This run uses the IHP SG13G2 PDK with a modified .lib file. The gates' delay, capacitance and power values were changed, so the results differ from those of the original IHP SG13G2. The other PDK files (.lef, .gds, wire RC) are unchanged.

==> src/rtl/fetch_unit.sv <==
`default_nettype none
// ============================================================================
//  Module      : fetch_unit
//  Description : Instruction-fetch initiator. Drives the word address into a
//                combinational instruction memory, buffers returned words
//                together with their byte PC in a small FIFO, and presents
//                {pc, instr} to decode over a valid/ready handshake. A
//                redirect reloads the PC and flushes the buffer.
//  Revision    : 1.0 - initial release
// ============================================================================
module fetch_unit #(
  parameter int          ADDR_W   = 13,
  parameter int          DATA_W   = 32,
  parameter int          DEPTH    = 2,
  parameter logic [31:0] RESET_PC = 32'h0000_0000
) (
  input  logic              clk,
  input  logic              rst_n,
  input  logic              fetch_en,
  output logic [ADDR_W-1:0] imem_addr,
  input  logic [DATA_W-1:0] imem_data,
  input  logic              redirect_valid,
  input  logic [31:0]       redirect_pc,
  output logic              instr_valid,
  input  logic              instr_ready,
  output logic [DATA_W-1:0] instr_data,
  output logic [31:0]       instr_pc
);

  localparam int PTR_W = (DEPTH > 1) ? $clog2(DEPTH) : 1;
  localparam logic [PTR_W:0] C_DEPTH = (PTR_W+1)'(DEPTH);

  typedef enum logic [0:0] {
    S_IDLE = 1'b0,
    S_RUN  = 1'b1
  } state_t;

  state_t            r_state;
  state_t            w_state_nxt;
  logic [31:0]       r_pc;
  logic [DATA_W-1:0] r_fifo_data [DEPTH];
  logic [31:0]       r_fifo_pc   [DEPTH];
  logic [PTR_W-1:0]  r_rd_ptr;
  logic [PTR_W-1:0]  r_wr_ptr;
  logic [PTR_W:0]    r_count;
  logic              w_push;
  logic              w_pop;
  logic              w_full;
  logic [31:0]       w_redirect_pc;
  logic              w_unused_rpc_bits;

  // Byte offset of a redirect target is meaningless for word fetch.
  assign w_redirect_pc     = {redirect_pc[31:2], 2'b00};
  assign w_unused_rpc_bits = ^redirect_pc[1:0];

  assign imem_addr   = r_pc[ADDR_W+1:2];
  assign instr_valid = (r_count != '0);
  assign w_full      = (r_count == C_DEPTH);
  assign w_pop       = instr_valid & instr_ready;
  // Head fields read as zero when the buffer is empty.
  assign instr_data  = instr_valid ? r_fifo_data[r_rd_ptr] : '0;
  assign instr_pc    = instr_valid ? r_fifo_pc[r_rd_ptr]   : '0;

  // State register.
  always_ff @(posedge clk or negedge rst_n) begin
    if (!rst_n) begin
      r_state <= S_IDLE;
    end else begin
      r_state <= w_state_nxt;
    end
  end

  // Next-state and push decision; a redirect always wins over a push, and a
  // full buffer only accepts a new word when the head leaves the same cycle.
  always_comb begin
    w_state_nxt = r_state;
    w_push      = 1'b0;
    case (r_state)
      S_IDLE: begin
        if (fetch_en) w_state_nxt = S_RUN;
      end
      S_RUN: begin
        if (!fetch_en) w_state_nxt = S_IDLE;
        w_push = fetch_en & ~redirect_valid & (~w_full | w_pop);
      end
      default: begin
        w_state_nxt = S_IDLE;
      end
    endcase
  end

  // Program counter: redirect reloads it, each push advances one word.
  always_ff @(posedge clk or negedge rst_n) begin
    if (!rst_n) begin
      r_pc <= RESET_PC;
    end else if (redirect_valid) begin
      r_pc <= w_redirect_pc;
    end else if (w_push) begin
      r_pc <= r_pc + 32'd4;
    end
  end

  // Buffer pointers and occupancy; a redirect discards everything left
  // after this cycle's pop.
  always_ff @(posedge clk or negedge rst_n) begin
    if (!rst_n) begin
      r_rd_ptr <= '0;
      r_wr_ptr <= '0;
      r_count  <= '0;
    end else if (redirect_valid) begin
      r_rd_ptr <= '0;
      r_wr_ptr <= '0;
      r_count  <= '0;
    end else begin
      if (w_pop)  r_rd_ptr <= r_rd_ptr + 1'b1;
      if (w_push) r_wr_ptr <= r_wr_ptr + 1'b1;
      case ({w_push, w_pop})
        2'b10:   r_count <= r_count + 1'b1;
        2'b01:   r_count <= r_count - 1'b1;
        default: r_count <= r_count;
      endcase
    end
  end

  // Buffer storage: the memory word is captured at the edge ending the push.
  always_ff @(posedge clk or negedge rst_n) begin
    if (!rst_n) begin
      for (int i = 0; i < DEPTH; i++) begin
        r_fifo_data[i] <= '0;
        r_fifo_pc[i]   <= '0;
      end
    end else if (w_push) begin
      r_fifo_data[r_wr_ptr] <= imem_data;
      r_fifo_pc[r_wr_ptr]   <= r_pc;
    end
  end

endmodule
`default_nettype wire
==> config.mk <==
export PLATFORM = ihp-sg13g2
export DESIGN_NAME = fetch_unit
export DESIGN_NICKNAME = d
export VERILOG_FILES = /design/src/rtl/fetch_unit.sv
export SDC_FILE = /design/constraint.sdc
export NUM_CORES = 1
export LEC_CHECK = 0
export BUFFER_PORTS_ARGS = -buffer_cell sg13g2_buf_2
export CAP_MARGIN = 10
export CELL_PAD_IN_SITES_DETAIL_PLACEMENT = 1
export CELL_PAD_IN_SITES_GLOBAL_PLACEMENT = 1
export CORE_MARGIN = 24
export CORE_UTILIZATION = 46
export CTS_BUF_LIST = sg13g2_buf_4 sg13g2_buf_8 sg13g2_buf_16
export DETAILED_ROUTE_END_ITERATION = 8
export LIB_FILES = /design/modified/sg13g2_stdcell_typ_1p20V_25C.lib
export PLACE_DENSITY_LB_ADDON = 0.2
export SYNTH_ARGS = -nofsm -noshare
export SYNTH_HDL_FRONTEND = slang
export SYNTH_SLANG_ARGS = --single-unit
==> constraint.sdc <==
create_clock -name clk -period 1.64 [get_ports clk]
set_clock_uncertainty 0.05 [all_clocks]
set_input_delay 0.164 -clock clk [delete_from_list [all_inputs] [get_ports clk]]
set_output_delay 0.164 -clock clk [all_outputs]
set_load 0.02 [all_outputs]
==> ihp-sg13g2_excerpts/config.mk <==
# Some lines of ihp-sg13g2/config.mk
# A value set with ?= is a default, which the design's own settings replace.
export DONT_USE_CELLS += \
sg13g2_lgcp_1 \
sg13g2_sighold \
sg13g2_slgcp_1 \
sg13g2_dfrbp_2
export IO_PLACER_V ?= Metal2
export IO_PLACER_H ?= Metal3
export CORE_MARGIN ?= 17.5
export PLACE_DENSITY ?= 0.65
export MIN_ROUTING_LAYER    ?= Metal2
export MAX_ROUTING_LAYER    ?= Metal5
==> ihp-sg13g2_excerpts/tech.lef <==
# Some lines of ihp-sg13g2/lef/sg13g2_tech.lef
LAYER Metal1
  TYPE ROUTING ;
  DIRECTION HORIZONTAL ;
  PITCH 0.42 ;
  WIDTH 0.16 ;
END Metal1
LAYER Metal2
  TYPE ROUTING ;
  DIRECTION VERTICAL ;
  PITCH 0.48 ;
  WIDTH 0.20 ;
END Metal2
LAYER Metal3
  TYPE ROUTING ;
  DIRECTION HORIZONTAL ;
  PITCH 0.42 ;
  WIDTH 0.20 ;
END Metal3
LAYER Metal4
  TYPE ROUTING ;
  DIRECTION VERTICAL ;
  PITCH 0.48 ;
  WIDTH 0.20 ;
END Metal4
LAYER Metal5
  TYPE ROUTING ;
  DIRECTION HORIZONTAL ;
  PITCH 0.42 ;
  WIDTH 0.20 ;
END Metal5
# Some lines of ihp-sg13g2/lef/sg13g2_stdcell.lef
SITE CoreSite
  CLASS CORE ;
  SIZE 0.48 BY 3.78 ;
END CoreSite
==> ihp-sg13g2_excerpts/setRC.tcl <==
# Some lines of ihp-sg13g2/setRC.tcl
# Resistance in kohm and capacitance in pF, per um of wire. Final timing uses extracted values instead.
set_layer_rc -layer Metal2 -resistance 2.53519E-03 -capacitance 1.69121E-04
set_layer_rc -layer Metal3 -resistance 1.54329E-03 -capacitance 1.82832E-04
set_layer_rc -layer Metal4 -resistance 6.31424E-04 -capacitance 1.66454E-04
set_layer_rc -layer Metal5 -resistance 6.84051E-04 -capacitance 8.57431E-05
set_wire_rc -signal -resistance 2.07259E-03 -capacitance 1.73072E-04
set_wire_rc -clock -resistance 2.48603E-03 -capacitance 1.44812E-04
==> ihp-sg13g2_excerpts/modified/cells.lib <==
/* modified .lib: these are not the original PDK's values */
/* Excerpt of the modified library that the flow read. It holds, for a selection of cell families,
   the type with the most total area after synthesis of run 1. Some cells of the worst setup path
   after synthesis of run 1 are included. Delay tables are given for some arcs of that path, cut to
   the rows and columns near its slews and loads. Where several tables fit an arc's edges, the
   slowest sets its delay; tables that set no delay on this path are left out. Further tables are
   examples, with their first few index points only. Other cells, attributes and tables are omitted.
   */
/* /design/modified/sg13g2_stdcell_typ_1p20V_25C.lib (modified) */
library (sg13g2_stdcell_typ_1p20V_25C) {
  delay_model : table_lookup;
  capacitive_load_unit (1,pf);
  leakage_power_unit : "1pW";
  time_unit : "1ns";
  voltage_unit : "1V";
  nom_voltage : 1.2;
  power_lut_template (POWER_7x7ds1) {
    variable_1 : input_transition_time;
    variable_2 : total_output_net_capacitance;
  }
  lu_table_template (TIMING_DELAY_7x7ds1) {
    variable_1 : input_net_transition;
    variable_2 : total_output_net_capacitance;
  }
  power_lut_template (passive_POWER_7x1ds1) {
    variable_1 : input_transition_time;
  }
  cell (sg13g2_a21o_1) {
    area : 12.7008;
    pin (X) {
      direction : "output";
      function : "((A1*A2)+B1)";
      max_capacitance : 0.3;
      timing () {
        related_pin : "A2";
        timing_sense : positive_unate;
        timing_type : combinational;
        when : "!B1";
        cell_fall (TIMING_DELAY_7x7ds1) {
          index_1 ("0.0186, 0.0966, 0.174");
          index_2 ("0.001, 0.0234");
          values ( \
            "0.0935143, 0.153481", \
            "0.122578, 0.183156", \
            "0.142804, 0.204662" \
          );
        }
      }
    }
    pin (A1) {
      direction : "input";
      capacitance : 0.00244582;
    }
    pin (A2) {
      direction : "input";
      capacitance : 0.00252661;
    }
    pin (B1) {
      direction : "input";
      capacitance : 0.00236847;
    }
  }
  cell (sg13g2_a21oi_1) {
    area : 9.072;
    cell_leakage_power : 186.598;
    pin (Y) {
      direction : "output";
      function : "!((A1*A2)+B1)";
      max_capacitance : 0.3;
    }
    pin (A1) {
      direction : "input";
      capacitance : 0.00271253;
    }
    pin (A2) {
      direction : "input";
      capacitance : 0.00274454;
    }
    pin (B1) {
      direction : "input";
      capacitance : 0.00259046;
    }
  }
  cell (sg13g2_and3_1) {
    area : 12.7008;
    cell_leakage_power : 315.323;
    pin (X) {
      direction : "output";
      function : "(A*B*C)";
      max_capacitance : 0.3;
      timing () {
        related_pin : "A";
        timing_sense : positive_unate;
        timing_type : combinational;
        cell_rise (TIMING_DELAY_7x7ds1) {
          index_1 ("0.0186, 0.0966, 0.174");
          index_2 ("0.001, 0.0234");
          values ( \
            "0.103385, 0.190334", \
            "0.139955, 0.227491", \
            "0.166576, 0.255877" \
          );
        }
      }
    }
    pin (A) {
      direction : "input";
      capacitance : 0.001775;
    }
    pin (B) {
      direction : "input";
      capacitance : 0.00176009;
    }
    pin (C) {
      direction : "input";
      capacitance : 0.00176574;
    }
  }
  cell (sg13g2_buf_1) {
    area : 7.2576;
    cell_leakage_power : 145.618;
    pin (X) {
      direction : "output";
      function : "A";
      max_capacitance : 0.3;
      timing () {
        related_pin : "A";
        timing_sense : positive_unate;
        timing_type : combinational;
        cell_fall (TIMING_DELAY_7x7ds1) {
          index_1 ("0.0186, 0.0966");
          index_2 ("0.001, 0.0234");
          values ( \
            "0.0432126, 0.0884706", \
            "0.0700947, 0.116552" \
          );
        }
      }
    }
    pin (A) {
      direction : "input";
      capacitance : 0.00228602;
    }
  }
  cell (sg13g2_dfrbpq_1) {
    area : 48.9888;
    cell_leakage_power : 1352.87;
    pin (Q) {
      direction : "output";
      function : "IQ";
      max_capacitance : 0.3;
      timing () {
        related_pin : "CLK";
        timing_sense : non_unate;
        timing_type : rising_edge;
        cell_fall (TIMING_DELAY_7x7ds1) {
          index_1 ("0.0186, 0.0966");
          index_2 ("0.001, 0.0234");
          values ( \
            "0.137314, 0.186115", \
            "0.170786, 0.219699" \
          );
        }
      }
    }
    pin (CLK) {
      direction : "input";
      capacitance : 0.00249271;
      internal_power () {
        rise_power (passive_POWER_7x1ds1) {
          index_1 ("0.0186, 0.0966, 0.174");
          values ( \
            "0.00773276, 0.00746235, 0.00748083" \
          );
        }
      }
    }
    pin (D) {
      direction : "input";
      capacitance : 0.00127766;
    }
    pin (RESET_B) {
      direction : "input";
      capacitance : 0.00457799;
    }
    ff (IQ,IQN) {
      clear : "RESET_B'";
      clocked_on : "CLK";
      next_state : "D";
    }
  }
  cell (sg13g2_inv_1) {
    area : 5.4432;
    cell_leakage_power : 116.556;
    pin (Y) {
      direction : "output";
      function : "!(A)";
      max_capacitance : 0.3;
      timing () {
        related_pin : "A";
        timing_sense : negative_unate;
        timing_type : combinational;
        cell_rise (TIMING_DELAY_7x7ds1) {
          index_1 ("0.0186, 0.0966");
          index_2 ("0.001, 0.0234");
          values ( \
            "0.0160405, 0.0662196", \
            "0.0310701, 0.0993556" \
          );
        }
      }
    }
    pin (A) {
      direction : "input";
      capacitance : 0.00226529;
    }
  }
  cell (sg13g2_mux2_1) {
    area : 18.144;
    cell_leakage_power : 302.997;
    pin (X) {
      direction : "output";
      function : "(!S*A0)+(S*A1)";
      max_capacitance : 0.3;
      internal_power () {
        related_pin : "S";
        rise_power (POWER_7x7ds1) {
          index_1 ("0.0186, 0.0966, 0.174");
          index_2 ("0.001, 0.0234");
          values ( \
            "0.00789679, 0.00822791", \
            "0.00781732, 0.00813166", \
            "0.00779018, 0.00804292" \
          );
        }
      }
    }
    pin (A0) {
      direction : "input";
      capacitance : 0.0025303;
    }
    pin (A1) {
      direction : "input";
      capacitance : 0.002625;
    }
    pin (S) {
      direction : "input";
      capacitance : 0.00459578;
    }
  }
  cell (sg13g2_mux2_2) {
    area : 19.9584;
    pin (X) {
      direction : "output";
      function : "(!S*A0)+(S*A1)";
      max_capacitance : 0.6;
      timing () {
        related_pin : "S";
        timing_sense : negative_unate;
        timing_type : combinational;
        when : "(A0 * !A1)";
        cell_fall (TIMING_DELAY_7x7ds1) {
          index_1 ("0.0186, 0.0966");
          index_2 ("0.001, 0.0468");
          values ( \
            "0.20155, 0.300578", \
            "0.243579, 0.342925" \
          );
        }
      }
    }
    pin (A0) {
      direction : "input";
      capacitance : 0.00252259;
    }
    pin (A1) {
      direction : "input";
      capacitance : 0.0026165;
    }
    pin (S) {
      direction : "input";
      capacitance : 0.00458838;
    }
  }
  cell (sg13g2_nand2_1) {
    area : 7.2576;
    cell_leakage_power : 130.805;
    pin (Y) {
      direction : "output";
      function : "!(A*B)";
      max_capacitance : 0.3;
      timing () {
        related_pin : "A";
        timing_sense : negative_unate;
        timing_type : combinational;
        cell_rise (TIMING_DELAY_7x7ds1) {
          index_1 ("0.0186, 0.0966, 0.174");
          index_2 ("0.001, 0.0234");
          values ( \
            "0.0233995, 0.0894661", \
            "0.0450168, 0.133398", \
            "0.0558047, 0.168207" \
          );
        }
      }
      internal_power () {
        related_pin : "B";
        rise_power (POWER_7x7ds1) {
          index_1 ("0.0186, 0.0966, 0.174");
          index_2 ("0.001, 0.0234");
          values ( \
            "0.00132352, 0.00142363", \
            "0.00122002, 0.00133127", \
            "0.00129895, 0.00128942" \
          );
        }
      }
    }
    pin (A) {
      direction : "input";
      capacitance : 0.00236646;
    }
    pin (B) {
      direction : "input";
      capacitance : 0.00244206;
    }
  }
  cell (sg13g2_nor3_1) {
    area : 9.072;
    pin (Y) {
      direction : "output";
      function : "!(A+B+C)";
      max_capacitance : 0.3;
      timing () {
        related_pin : "C";
        timing_sense : negative_unate;
        timing_type : combinational;
        cell_rise (TIMING_DELAY_7x7ds1) {
          index_1 ("0.0186, 0.0966, 0.174");
          index_2 ("0.001, 0.0234, 0.039");
          values ( \
            "0.0632155, 0.294288, 0.451395", \
            "0.0919172, 0.328118, 0.48584", \
            "0.110857, 0.362994, 0.520357" \
          );
        }
      }
    }
    pin (A) {
      direction : "input";
      capacitance : 0.00292065;
    }
    pin (B) {
      direction : "input";
      capacitance : 0.00293159;
    }
    pin (C) {
      direction : "input";
      capacitance : 0.0028118;
    }
  }
  cell (sg13g2_nor4_1) {
    area : 10.8864;
    cell_leakage_power : 176.578;
    pin (Y) {
      direction : "output";
      function : "!(A+B+C+D)";
      max_capacitance : 0.3;
    }
    pin (A) {
      direction : "input";
      capacitance : 0.00289715;
    }
    pin (B) {
      direction : "input";
      capacitance : 0.00291291;
    }
    pin (C) {
      direction : "input";
      capacitance : 0.00288316;
    }
    pin (D) {
      direction : "input";
      capacitance : 0.00274761;
    }
  }
  cell (sg13g2_o21ai_1) {
    area : 9.072;
    cell_leakage_power : 253.28;
    pin (Y) {
      direction : "output";
      function : "!((A1+A2)*B1)";
      max_capacitance : 0.3;
      timing () {
        related_pin : "A1";
        timing_sense : negative_unate;
        timing_type : combinational;
        cell_rise (TIMING_DELAY_7x7ds1) {
          index_1 ("0.0186, 0.0966");
          index_2 ("0.001, 0.0234");
          values ( \
            "0.0848887, 0.284006", \
            "0.121092, 0.325161" \
          );
        }
      }
    }
    pin (A1) {
      direction : "input";
      capacitance : 0.0023938;
    }
    pin (A2) {
      direction : "input";
      capacitance : 0.00237183;
    }
    pin (B1) {
      direction : "input";
      capacitance : 0.00227884;
    }
  }
  cell (sg13g2_tielo) {
    area : 7.2576;
    cell_leakage_power : 142.306;
    pin (L_LO) {
      direction : "output";
      function : "0";
    }
  }
  cell (sg13g2_xnor2_1) {
    area : 14.5152;
    cell_leakage_power : 262.935;
    pin (Y) {
      direction : "output";
      function : "!(A^B)";
      max_capacitance : 0.3;
      timing () {
        related_pin : "A";
        timing_sense : non_unate;
        timing_type : combinational;
        cell_rise (TIMING_DELAY_7x7ds1) {
          index_1 ("0.0186, 0.0966");
          index_2 ("0.001, 0.0234, 0.039");
          values ( \
            "0.0641874, 0.21997, 0.326089", \
            "0.0966866, 0.257928, 0.364477" \
          );
        }
      }
    }
    pin (A) {
      direction : "input";
      capacitance : 0.00455365;
    }
    pin (B) {
      direction : "input";
      capacitance : 0.00412153;
    }
  }
}
Results with the modified .lib:
; Use of the excerpt's cells after synthesis of run 1
[synth_cells_by_type]
columns = cell_type, n, area_um2
row1 = dfrbpq_1, 159, 7789.2
row2 = mux2_1, 124, 2249.9
row3 = nand2_1, 102, 740.3
row4 = a21oi_1, 64, 580.6
row5 = xnor2_1, 27, 391.9
row6 = buf_1, 50, 362.9
row7 = o21ai_1, 32, 290.3
row8 = nor4_1, 14, 152.4
row9 = nor3_1, 10, 90.7
row10 = and3_1, 5, 63.5
row11 = inv_1, 8, 43.5
row12 = mux2_2, 2, 39.9
row13 = a21o_1, 2, 25.4
row14 = tielo, 1, 7.3
row15 = other types (12), 126, 1253.8
row16 = all cells, 726, 14081.6

; Slew, load and delay along the worst setup path after synthesis of run 1
; OpenSTA, ideal clock, no wires.
[synth_path_start]
path_kind = register -> register
launch_clock_arrival_ns = 0.0000
[synth_path_arcs]
columns = cell_type, arc, edge_in_out, in_slew_ns, fanout, load_pF, cell_delay_ns
row1 = dfrbpq_1, CLK->Q, rise->fall, 0.0000, 6, 0.0169, 0.1640
row2 = nor2b_1, B_N->Y, fall->fall, 0.0535, 3, 0.0077, 0.1037
row3 = a21o_1, A2->X, fall->fall, 0.0455, 1, 0.0023, 0.1069
row4 = buf_1, A->X, fall->fall, 0.0241, 5, 0.0164, 0.0764
row5 = nor3_1, C->Y, fall->rise, 0.0488, 1, 0.0039, 0.1045
row6 = buf_4, A->X, rise->rise, 0.1063, 8, 0.0254, 0.1120
row7 = buf_2, A->X, rise->rise, 0.0373, 10, 0.0464, 0.1105
row8 = mux2_2, S->X, rise->fall, 0.0848, 1, 0.0013, 0.2378
[synth_capture]
t_arrival_ns = 1.0158
required_ns = 1.4779
path_slack_ns = 0.4621

Results with the modified .lib:
==> results of run 1 <==
sequential cells by signal (all words and copies together) (netlist names):
register and count:
r_wr_ptr 1, r_rd_ptr 1, r_fifo_pc 60, r_count 2
r_pc 30, r_state 1, r_fifo_data 64
per-layer routing:
layer | vias to the layer above | share of wire [%] | global-route usage [%] | wire [microns]
Metal1 | 3097 | - | - | -
Metal2 | 2711 | 55 | 21.43 | 16830
Metal5 | - | 0 | 0 | 0
Metal4 | 0 | 1.3 | 0 | 391
Metal3 | 60 | 43 | 12.64 | 13150
tightest hold or removal path, cell delays in order:
cell and delay (ns):
buf_2 0.05, nand2_1 0.04, o21ai_1 0.06
power groups by stage:
stage | clock network (mW) | logic, mW | registers [mW]
global placement | 0 | 1.12 | 4.77
detailed placement | 0 | 1.17 | 4.82
floorplan | 0 | 0.785 | 4.68
CTS | 4.57 | 1.26 | 4.80
global route | 4.76 | 1.37 | 4.87
finish | 4.52 | 1.24 | 4.79
cells by family after synthesis:
logic type	count (synthesis)	share of synthesized area, %
muxes	126	16.26
AOI/OAI and AO/OA	98	6.365
other	1	0.05154
xor gates and xnor gates	32	3.299
buffers and inverters	83	4.858
and+or+nand+nor	227	13.85
DFF	159	55.32
layout by cell type (no fill, tap or decap):
master,n
a21o_1,2
a21oi_1,64
and2_1,3
and3_1,5
and4_1,4
buf_1,87
buf_16,16
buf_2,156
buf_4,2
buf_8,33
dfrbpq_1,159
dlygate4sd3_1,38
inv_1,9
mux2_1,124
mux2_2,2
nand2_1,102
nand2b_1,62
nand3_1,8
nand4_1,8
nor2_1,8
nor2_2,1
nor2b_1,1
nor3_1,10
nor4_1,14
nor4_2,1
o21ai_1,32
tielo,2
xnor2_1,27
xor2_1,5
stage by stage:
step | setup slack (ns) | utilization, % | hold WS (ns) | std cells
after floorplan | 0.4621 | - | 0.1427 | 727
after global placement | 0.2119 | 52.23 | 0.2055 | 897
after detailed placement | 0.1926 | 52.23 | 0.2111 | 897
after CTS | 0.008192 | 59.40 | 0.001920 | 985
after global routing | 0.02597 | 59.41 | 0.0001810 | 985
final | 0.1795 | 59.41 | 0.01684 | 985
repair_timing:
item / 4_1_cts / 5_1_grt
hold buffers: 38 / 0
endpoints found under the hold margin: 41 / 0
setup endpoints to repair: 0 / 29
gates resized for setup: 0 / 1
final timing paths:
kind | cells past startpoint | slack [ns] | endpoint | from
setup / recovery | 6 | 0.18 | r_pc[29] | r_pc[10]
hold / removal | 3 | 0.02 | r_pc[29] | redirect_pc[29]
setup reg to reg | 6 | 0.18 | r_pc[29] | r_pc[10]
hold reg to reg | 1 | 0.27 | r_fifo_pc[16] | r_fifo_pc[16]
max in group asynchronous | 4 | 0.97 | r_fifo_pc[60] | rst_n
min in group asynchronous | 2 | 0.17 | r_fifo_pc[19] | rst_n
cell type report:
cell class	count	share of cell area [%]
inverters	8	0.2466
clock inverters	1	0.03083
repair buffers	283	15.27
tie cells	2	0.08220
flip-flops and latches	159	44.11
clock buffers	49	8.518
multi-input cells	483	31.74
==> summary.md, run 1 <==
| Metric | Value |
|---|---|
| Mapped Area | 14080 sq um |
| Initial Utilization | 47.38% |
| Final Max Tran Viols | 0 |
| Post-synthesis cell type count | 26 |
| First-pass GRT wire length | 47.22 mm |
| ANT cells | 0 |
| Number of global-route vias before repair | 6616 |
| Routed via count | 5868 |
| Die width | 223.0 microns |
| Post-synth top area share | 55.32% |
| CTS root buffer | buf_8 |
| DRT antenna net count | 0 |
| Top cells by count, synth | dfrbpq_1 (159), mux2_1 (124), nand2_1 (102), a21oi_1 (64), nand2b_1 (62) |
| CP Capture Type | flip-flop |
| Clock H-tree levels | 5 |
| Worst-path fanout max | 7 |
| Crit-path slowest cell | nor4_1 |
| Clk pin slew, worst setup/hold paths | 0.02 ns |
| Mean post-synth cell area | 19.40 sq um |
| Detailed Route Iter0 Violations | 233 |
| Routed WL per cell | 30.84 microns |
| Synth Warn # | 1 |
| # clock sinks | 159 |
| Count leader, synth | dfrbpq_1 |
| RSZ-0062 raised after global routing | false |
| Pin count of the biggest net entering global routing | 17 |
| Flop pwr share | 45.4% |
| Period utilization | 89.06% |
| Cells after Synth | 726 |
| Worst Tran Pin Value | 0.2841 ns |
| Fill cell count | 1775 |
| DP HPWL | 23.26 mm |
| Max-fanout violation count | 1 |
| I/O pin count | 147 |
| Rel. slew slack | 88.67% |
| CTS tree | built |
| Hold Crit Class | in -> reg |
| GR Overflow Total | 0 |
| Setup crit start kind | flip-flop |
| # Taps | 0 |
| Final non-filler cell area | 17660 sq um |
| Clock power frac | 42.8% |
| DRC Markers | 0 |
| Placed Area | 15520 sq um |
| Setup-failing EPs final | 0 |
| Maximum clock frequency | 684.7 MHz |
| GRT Resource Usage Total | 8.278% |
| Req. time, crit path | 1.76 ns |
| Leak pwr | 1813 nW |
| # port buffers | 142 |
| Area of the core | 29720 sq um |
| Violations in the final reports | fanout limit |
| Fin Setup TNS | 0 ns |
| Comb pwr share | 11.7% |
| Post-synthesis sequential area ratio | 55.32% |
| Area Growth Syn to Fin | 25.40% |
| Top cell family by delay on the critical path | simple AND/OR/NAND/NOR gates |
| CP Buf/Inv Count | 1 |
| Worst Path Arrival | 1.59 ns |
| Leading post-synthesis cells by cell area | dfrbpq_1 (55%), mux2_1 (16%), nand2_1 (5.3%) |
| TritonCTS Buffers | 49 |
| Minimum clock period | 1.461 ns |
| Post-Route WL | 30.38 mm |
| Total area of sequential cells | 7789 sq um |
| Yosys reg bits | 159 |
| Row count | 45 |
| Psw | 2.110 mW |
| Pwr Density | 597.8 nW/um^2 |
| Setup Buffers After CTS | 0 |
| Skew-Pair Late Insertion Delay | 0.29 ns |
| Status | finished, violations left |
| Post-synth top area cell | dfrbpq_1 |
| Initial antenna violation count | 0 |
| Number of max-cap violations | 0 |
| Dominant synthesized flop cell | dfrbpq_1 |
| Layout cell share with drive strength beyond 1 | 21.42% |
| VDD IR max | 11760 uV |
| Final Hold Viols | 0 |
| Number of detailed-route iterations in the first pass | 4 |
| Worst-path cell chain | and3_1 > nand4_1 > buf_1 > nor4_1 > xnor2_1 > o21ai_1 |
| Max Root-Sink Buffers | 3 |
| Die area | 49710 sq um |
| Setup CP Type | reg -> reg |
| Area of the multi-input gates | 5605 sq um |
| Gp weighted congestion | 0.5233 |
| Chip Height | 223.0 microns |
| Max incr delay on CP | 0.25 ns |
| Total power | 10.56 mW |
| Via/cell ratio | 5.957 |
| Internal power | 8.444 mW |
| Nets | 1055 |
| Switch share | 19.99% |
(Power assumes the default switching activity.)
==> run 2: changes to the inputs <==
ABC_AREA = 1   (was not set)
CORE_UTILIZATION = 44   (was 46)
MAX_ROUTING_LAYER = Metal4   (was not set)
Results with the modified .lib:
==> run 2 against run 1 <==
  * Hold slack lost 0.0040 ns
  * Cell area up 1.9%
  * Critical endpoint is now r_pc[30]
  * First-iteration DRC count up 12%
  * Largest cell class unchanged
  * Via count grew 19%
  * Worst setup slack got worse by 0.89 ns
  * The flow finishes with violations (fanout limit, setup timing)
  * Count of clock-buffer cells in the layout stayed put
  * Critical path type unchanged
==> summary.md, run 2 <==
| Metric | Value |
|---|---|
| Post-synthesis sequential area ratio | 56.62% |
| Leading post-synthesis cells by cell area | dfrbpq_1 (57%), o21ai_1 (9.1%), a21oi_1 (8.4%) |
| Most frequent cells in the layout | buf_2 (157), dfrbpq_1 (156), buf_1 (149) |
| RSZ-0062 raised after global routing | true |
| Switch share | 25.71% |
| Die width | 224.8 microns |
| GR Overflow Total | 0 |
| Setup crit start kind | flip-flop |
| Commonest non-fill, non-tap cell in the layout | buf_2 |
| Top cells by count, synth | dfrbpq_1 (159), inv_1 (144), o21ai_1 (138), a21oi_1 (128), nand2_1 (118) |
| Leak pwr | 1816 nW |
| CP Capture Type | flip-flop |
| Final Max Tran Viols | 0 |
| Setup-failing EPs final | 14 |
| Hold Crit Class | in -> reg |
| Total area of sequential cells | 7795 sq um |
| Max Root-Sink Buffers | 3 |
| VDD IR max | 7685 uV |
| Gp weighted congestion | 0.6588 |
| Most flops, register | r_fifo_data |
| Post-synthesis cell type count | 20 |
| Routed via count | 7007 |
| # Taps | 0 |
| CTS tree | built |
| Clk pin slew, worst setup/hold paths | 0.02 ns |
| Fill cell count | 2071 |
| GRT Resource Usage Total | 11.74% |
| CTS root buffer | buf_8 |
| Area Growth Syn to Fin | 30.78% |
| Pin count of the biggest net entering global routing | 17 |
| Psw | 3.062 mW |
| Maximum clock frequency | 426.2 MHz |
| Number of global-route vias before repair | 7675 |
| Final non-filler cell area | 17990 sq um |
| Number of detailed-route iterations in the first pass | 4 |
| Req. time, crit path | 1.77 ns |
| Count leader, synth | dfrbpq_1 |
| TritonCTS Buffers | 49 |
| Post-synth top area share | 56.62% |
| I/O pin count | 147 |
| Final core occ | 58.58% |
| Period utilization | 143.1% |
| Cells after Synth | 913 |
| Yosys reg bits | 159 |
| Violations in the final reports | fanout limit, setup timing |
| Clock power frac | 38.3% |
| Detailed Route Iter0 Violations | 261 |
| Chip Height | 224.8 microns |
| First-pass GRT wire length | 50.81 mm |
| Number of max-cap violations | 0 |
| Pwr Density | 662.0 nW/um^2 |
| Initial antenna violation count | 0 |
| Comb pwr share | 20.9% |
| Row count | 46 |
| Status | finished, violations left |
| Setup CP Type | reg -> reg |
| DP HPWL | 24.45 mm |
| Nets | 1308 |
| Layout cell share with drive strength beyond 1 | 19.21% |
| Internal power | 8.848 mW |
| Synth Warn # | 1 |
| Max-fanout violation count | 1 |
| Total power | 11.91 mW |
| Minimum clock period | 2.346 ns |
| Worst-path fanout max | 2 |
| Final Hold Viols | 0 |
| Worst Tran Pin Value | 0.2309 ns |
| Flop pwr share | 40.9% |
| Rel. slew slack | 90.79% |
| Max reg flops | 64 |
| Post-synth top area cell | dfrbpq_1 |
| Placed Area | 15680 sq um |
| Area of the core | 30710 sq um |
| Mapped Area | 13760 sq um |
| DRT antenna net count | 0 |
| Area of the multi-input gates | 4690 sq um |
| Die area | 50550 sq um |
| Post-layout worst setup margin | -0.7062 ns |
| Post-Route WL | 32.39 mm |
| # port buffers | 142 |
| Pre-CTS setup slack | -0.5509 ns |
| Skew-Pair Late Insertion Delay | 0.29 ns |
| Largest registers | r_fifo_data (64), r_fifo_pc (60), r_pc (30) |
| Routed WL per cell | 26.14 microns |
| ANT cells | 0 |
| Initial Utilization | 44.80% |
| Clock H-tree levels | 5 |
| Dominant synthesized flop cell | dfrbpq_1 |
| Worst Path Arrival | 2.48 ns |
| Via/cell ratio | 5.655 |
| # clock sinks | 159 |
| DRC Markers | 0 |
| Mean post-synth cell area | 15.07 sq um |
==> run 2: critical path, stage by stage (launching register included) <==
cell and delay, ns:
dfrbpq_2 0.16, nand3_1 0.12, nor3_2 0.13, nand4_1 0.13, buf_2 0.09, nor2b_2 0.06, nand4_1 0.09, buf_2 0.08
nor2b_2 0.07, nand4_1 0.13, buf_2 0.10, nor2b_2 0.07, nand4_1 0.12, buf_2 0.09, nor2b_2 0.08, nand4_1 0.17
nor2b_2 0.09, buf_1 0.09, inv_2 0.03, nor2_2 0.07, nand2_2 0.07, nand2_2 0.04, nand3_1 0.08, nand2_1 0.05
==> run 2: final cells by class <==
type,instances,share of cell area (%)
sequential,159,43.32
clock inverter,2,0.06050
clock buffer,49,8.359
multi-input combinational,535,26.07
tie,2,0.08067
inverter,144,4.407
timing repair buffer,348,17.71
==> run 2: per-layer routing <==
| layer | global-route usage, % | wire length (microns) | part of all wire, % |
|---|---|---|---|
| Metal5 | - | 0 | 0 |
| Metal2 | 21.36 | 17730 | 55 |
| Metal3 | 13.39 | 14170 | 44 |
| Metal4 | 0.02580 | 492 | 1.5 |
==> run 2: cells by family (layout without fill, tap and decap cells) <==
family,count (synthesis),after routing,share of synthesized area (%)
buffers and inverters,218,543,9.601
AOI/OAI and AO/OA,295,295,19.87
xor gates and xnor gates,6,6,0.6330
and+or+nand+nor,234,234,13.23
other,1,2,0.05275
DFF,159,159,56.62
==> run 2: repair_timing <==
action | 4_1_cts | 5_1_grt
hold buffers | 35 | 4
setup buffers | 10 | 5
pin swaps | 2 | 4
endpoints found under the setup margin | 12 | 16
gates resized for setup | 13 | 13
endpoints found under the hold margin | 64 | 4
==> run 2: path summary, 6_finish.rpt <==
path                            startpoint               to  slack [ns]  cells past startpoint
setup / recovery                   r_pc[3]         r_pc[30]       -0.71                     23
hold / removal             redirect_pc[24]         r_pc[24]        0.01                      3
setup reg to reg                   r_pc[3]         r_pc[30]       -0.71                     23
hold reg to reg            r_fifo_data[29]  r_fifo_data[29]        0.19                      2
max in group asynchronous            rst_n   r_fifo_data[7]        1.00                      4
min in group asynchronous            rst_n    r_fifo_pc[13]        0.12                      2
==> run 2: stage by stage <==
step / setup TNS [ns] / hold WS, ns / cells
6_report: -5.906 / 0.01286 / 1239
5_1_grt: -8.792 / 0.0005372 / 1239
4_1_cts: -4.029 / 0.0001581 / 1232
3_5_place_dp: -3.959 / 0.1914 / 1137
3_3_place_gp: -3.403 / 0.1874 / 1137
2_1_floorplan: -3.740 / 0.1427 / 914
==> run 2: power by group through the flow <==
stage          combinational, mW  clock (mW)  sequential, mW
2_1_floorplan               1.36           0            4.80
3_3_place_gp                2.37           0            4.87
3_5_place_dp                2.44           0            4.89
4_1_cts                     2.52        4.60            4.88
5_1_grt                     2.81        4.78            4.94
6_report                    2.48        4.56            4.87
==> run 3: changes to the inputs <==
BUFFER_PORTS_ARGS = not set   (was -buffer_cell sg13g2_buf_2)
CORE_UTILIZATION = 52   (was 44)
DONT_BUFFER_PORTS = 1   (was not set)
GPL_TIMING_DRIVEN = 0   (was not set)
clock period = 2.85 ns   (was 1.64 ns; I/O delays follow)
Results with the modified .lib:
==> run 3 against run 2 <==
  * The run ends with fanout limit unresolved
  * Wire length grew 8.7%
  * Global-route usage grew 2.9 points
  * Cell count shrank 17%
  * Power shrank 44%
  * Register-to-register slack gained 0.95 ns
  * Critical path type unchanged
  * Utilization grew 2.6 points
  * Sequential share of layout area grew 6.1 points
  * First-iteration DRC count grew 68%
  * Sequential cell count is the same
  * Sequential power shrank 42%
==> summary.md, run 3 (same netlist as run 2, synthesis figures left out) <==
| Metric | Value |
|---|---|
| Metal4 GRT Util | 0.2553% |
| GRT Resource Usage Total | 14.60% |
| Gp weighted congestion | 0.6680 |
| Worst Tran Pin Value | 0.2720 ns |
| Placed Area | 14170 sq um |
| Status | finished, violations left |
| # port buffers | 0 |
| # Taps | 0 |
| Detailed Route Iter0 Violations | 438 |
| Pre-CTS setup slack | -0.07121 ns |
| Worst-path fanout max | 5 |
| CP Capture Type | flip-flop |
| Chip Height | 210.7 microns |
| Metal2 Usage GRT | 27.81% |
| Psw | 1.758 mW |
| Grt Metal3 use | 15.49% |
| Final Max Tran Viols | 0 |
| Violations in the final reports | fanout limit |
| Number of global-route vias before repair | 7023 |
| Post-Route WL | 35.21 mm |
| Fin Setup TNS | 0 ns |
| Pin count of the biggest net entering global routing | 160 |
| Routed WL per cell | 34.22 microns |
| Routed via count | 6664 |
| Pwr Density | 419.5 nW/um^2 |
| CTS root buffer | buf_8 |
| Area Growth Syn to Fin | 14.60% |
| Die width | 210.7 microns |
| Placed insts | 970 |
| Req. time, crit path | 2.99 ns |
| Final Hold Viols | 0 |
| DRT antenna net count | 0 |
| Most flops, register | r_fifo_data |
| Largest registers | r_fifo_data (64), r_fifo_pc (60), r_pc (30) |
| Via/cell ratio | 6.476 |
| Internal power | 4.855 mW |
| GR Overflow Total | 0 |
| Max-fanout violation count | 1 |
| Clock power frac | 39.8% |
| Fin cells | 1029 |
| Final non-filler cell area | 15770 sq um |
| I/O pin count | 147 |
| Number of max-cap violations | 0 |
| Number of detailed-route iterations in the first pass | 5 |
| Rel. slew slack | 89.15% |
| CTS tree | built |
| Initial Utilization | 53.42% |
| Leak pwr | 1409 nW |
| Minimum clock period | 2.610 ns |
| Area of the core | 25760 sq um |
| Post-layout worst setup margin | 0.2395 ns |
| Die area | 44380 sq um |
| Clock H-tree levels | 5 |
| Period utilization | 91.60% |
| Fill cell count | 1701 |
| First-pass GRT wire length | 53.52 mm |
| DP HPWL | 26.27 mm |
| Gr busiest metal | Metal2 |
| Nets | 1099 |
| Max Root-Sink Buffers | 3 |
| Most frequent cells in the layout | dfrbpq_1 (159), inv_1 (145), o21ai_1 (138) |
| TritonCTS Buffers | 49 |
| Setup-failing EPs final | 0 |
| Max reg flops | 64 |
| Worst Path Arrival | 2.75 ns |
| VDD IR max | 6529 uV |
| Final core occ | 61.21% |
| Initial antenna violation count | 0 |
| Clk pin slew, worst setup/hold paths | 0.02 ns |
| DRC Markers | 0 |
| Comb pwr share | 17.7% |
| Final Hold Slack | 0.04203 ns |
| Commonest non-fill, non-tap cell in the layout | dfrbpq_1 |
| Switch share | 26.58% |
| Setup crit start kind | flip-flop |
| Flop pwr share | 42.4% |
| Hold Crit Class | in -> async |
| Setup CP Type | reg -> reg |
| # clock sinks | 159 |
| Row count | 42 |
| Total power | 6.615 mW |
| Skew-Pair Late Insertion Delay | 0.29 ns |
| Maximum clock frequency | 383.1 MHz |
| ANT cells | 0 |
| Layout cell share with drive strength beyond 1 | 6.025% |
-- run 3: cell count changes in the layout (fill, tap and decap cells not counted) --
cell           change
dfrbpq_2           -3
a21oi_2            -1
nand2_2            -8
dfrbpq_1           +3
dlygate4sd3_1     -38
nor2_2             -3
nor2_1             +3
a21oi_1            +1
buf_2            -153
inv_1              +4
buf_4              -3
buf_1             -15
inv_2              -5
nand2_1            +8
-- run 3: critical path, cell delays in order, from the launching register on --
cell and delay (ns):
dfrbpq_1 0.20, nand3_1 0.17, nor3_2 0.18, nand4_1 0.13, buf_2 0.09, nor2b_2 0.08, nand4_1 0.10, buf_2 0.09
nor2b_2 0.08, nand4_1 0.18, nor2b_2 0.13, nand4_1 0.13, buf_2 0.11, nor2b_2 0.11, nand4_1 0.12, buf_2 0.10
nor2b_2 0.07, nand4_1 0.16, nand2b_1 0.13, nand2_1 0.06, nand2_2 0.04
-- run 3: repair_timing --
item                                    4_1_cts  5_1_grt
endpoints found under the setup margin        3        7
setup buffers                                 1        7
hold buffers                                  1        0
endpoints found under the hold margin         1        0
pin swaps                                     0        3
resized for setup                             0        1
-- run 3: final cells by class --
type,instances,area [sq um],area share [%]
clock inverter,1,5.443,0.03452
sequential,159,7789,49.40
multi-input combinational,535,4645,29.46
inverter,144,783.8,4.971
clock buffer,49,1504,9.540
tie,2,14.52,0.09206
timing repair buffer,65,488.1,3.096
buffer,74,537.1,3.406
-- run 3: metal layers --
layer | vias to the layer above | routed length (microns)
Metal4 | 0 | 1080
Metal5 | - | 0
Metal2 | 3216 | 19640
Metal1 | 3319 | -
Metal3 | 129 | 14500
-- run 3: power by group through the flow --
| stage | Combinational [mW] | Sequential [mW] | Clock (mW) |
|---|---|---|---|
| 6_report | 1.17 | 2.81 | 2.64 |
| 5_1_grt | 1.33 | 2.84 | 2.75 |
| 4_1_cts | 1.19 | 2.81 | 2.64 |
| 3_5_place_dp | 1.18 | 2.81 | 0 |
| 3_3_place_gp | 1.05 | 2.80 | 0 |
| 2_1_floorplan | 0.784 | 2.76 | 0 |
-- run 3: path summary, 6_finish.rpt --
path / start / end / slack (ns) / depth (start not counted)
worst max-delay path: r_pc[3] / r_pc[31] / 0.24 / 20
worst min-delay path: rst_n / r_pc[19] / 0.04 / 0
worst max register to register: r_pc[3] / r_pc[31] / 0.24 / 20
worst min register to register: r_fifo_data[23] / r_fifo_data[23] / 0.19 / 2
max in group asynchronous: rst_n / r_fifo_data[23] / 2.60 / 0
min in group clk: imem_data[0] / r_fifo_data[0] / 0.05 / 2
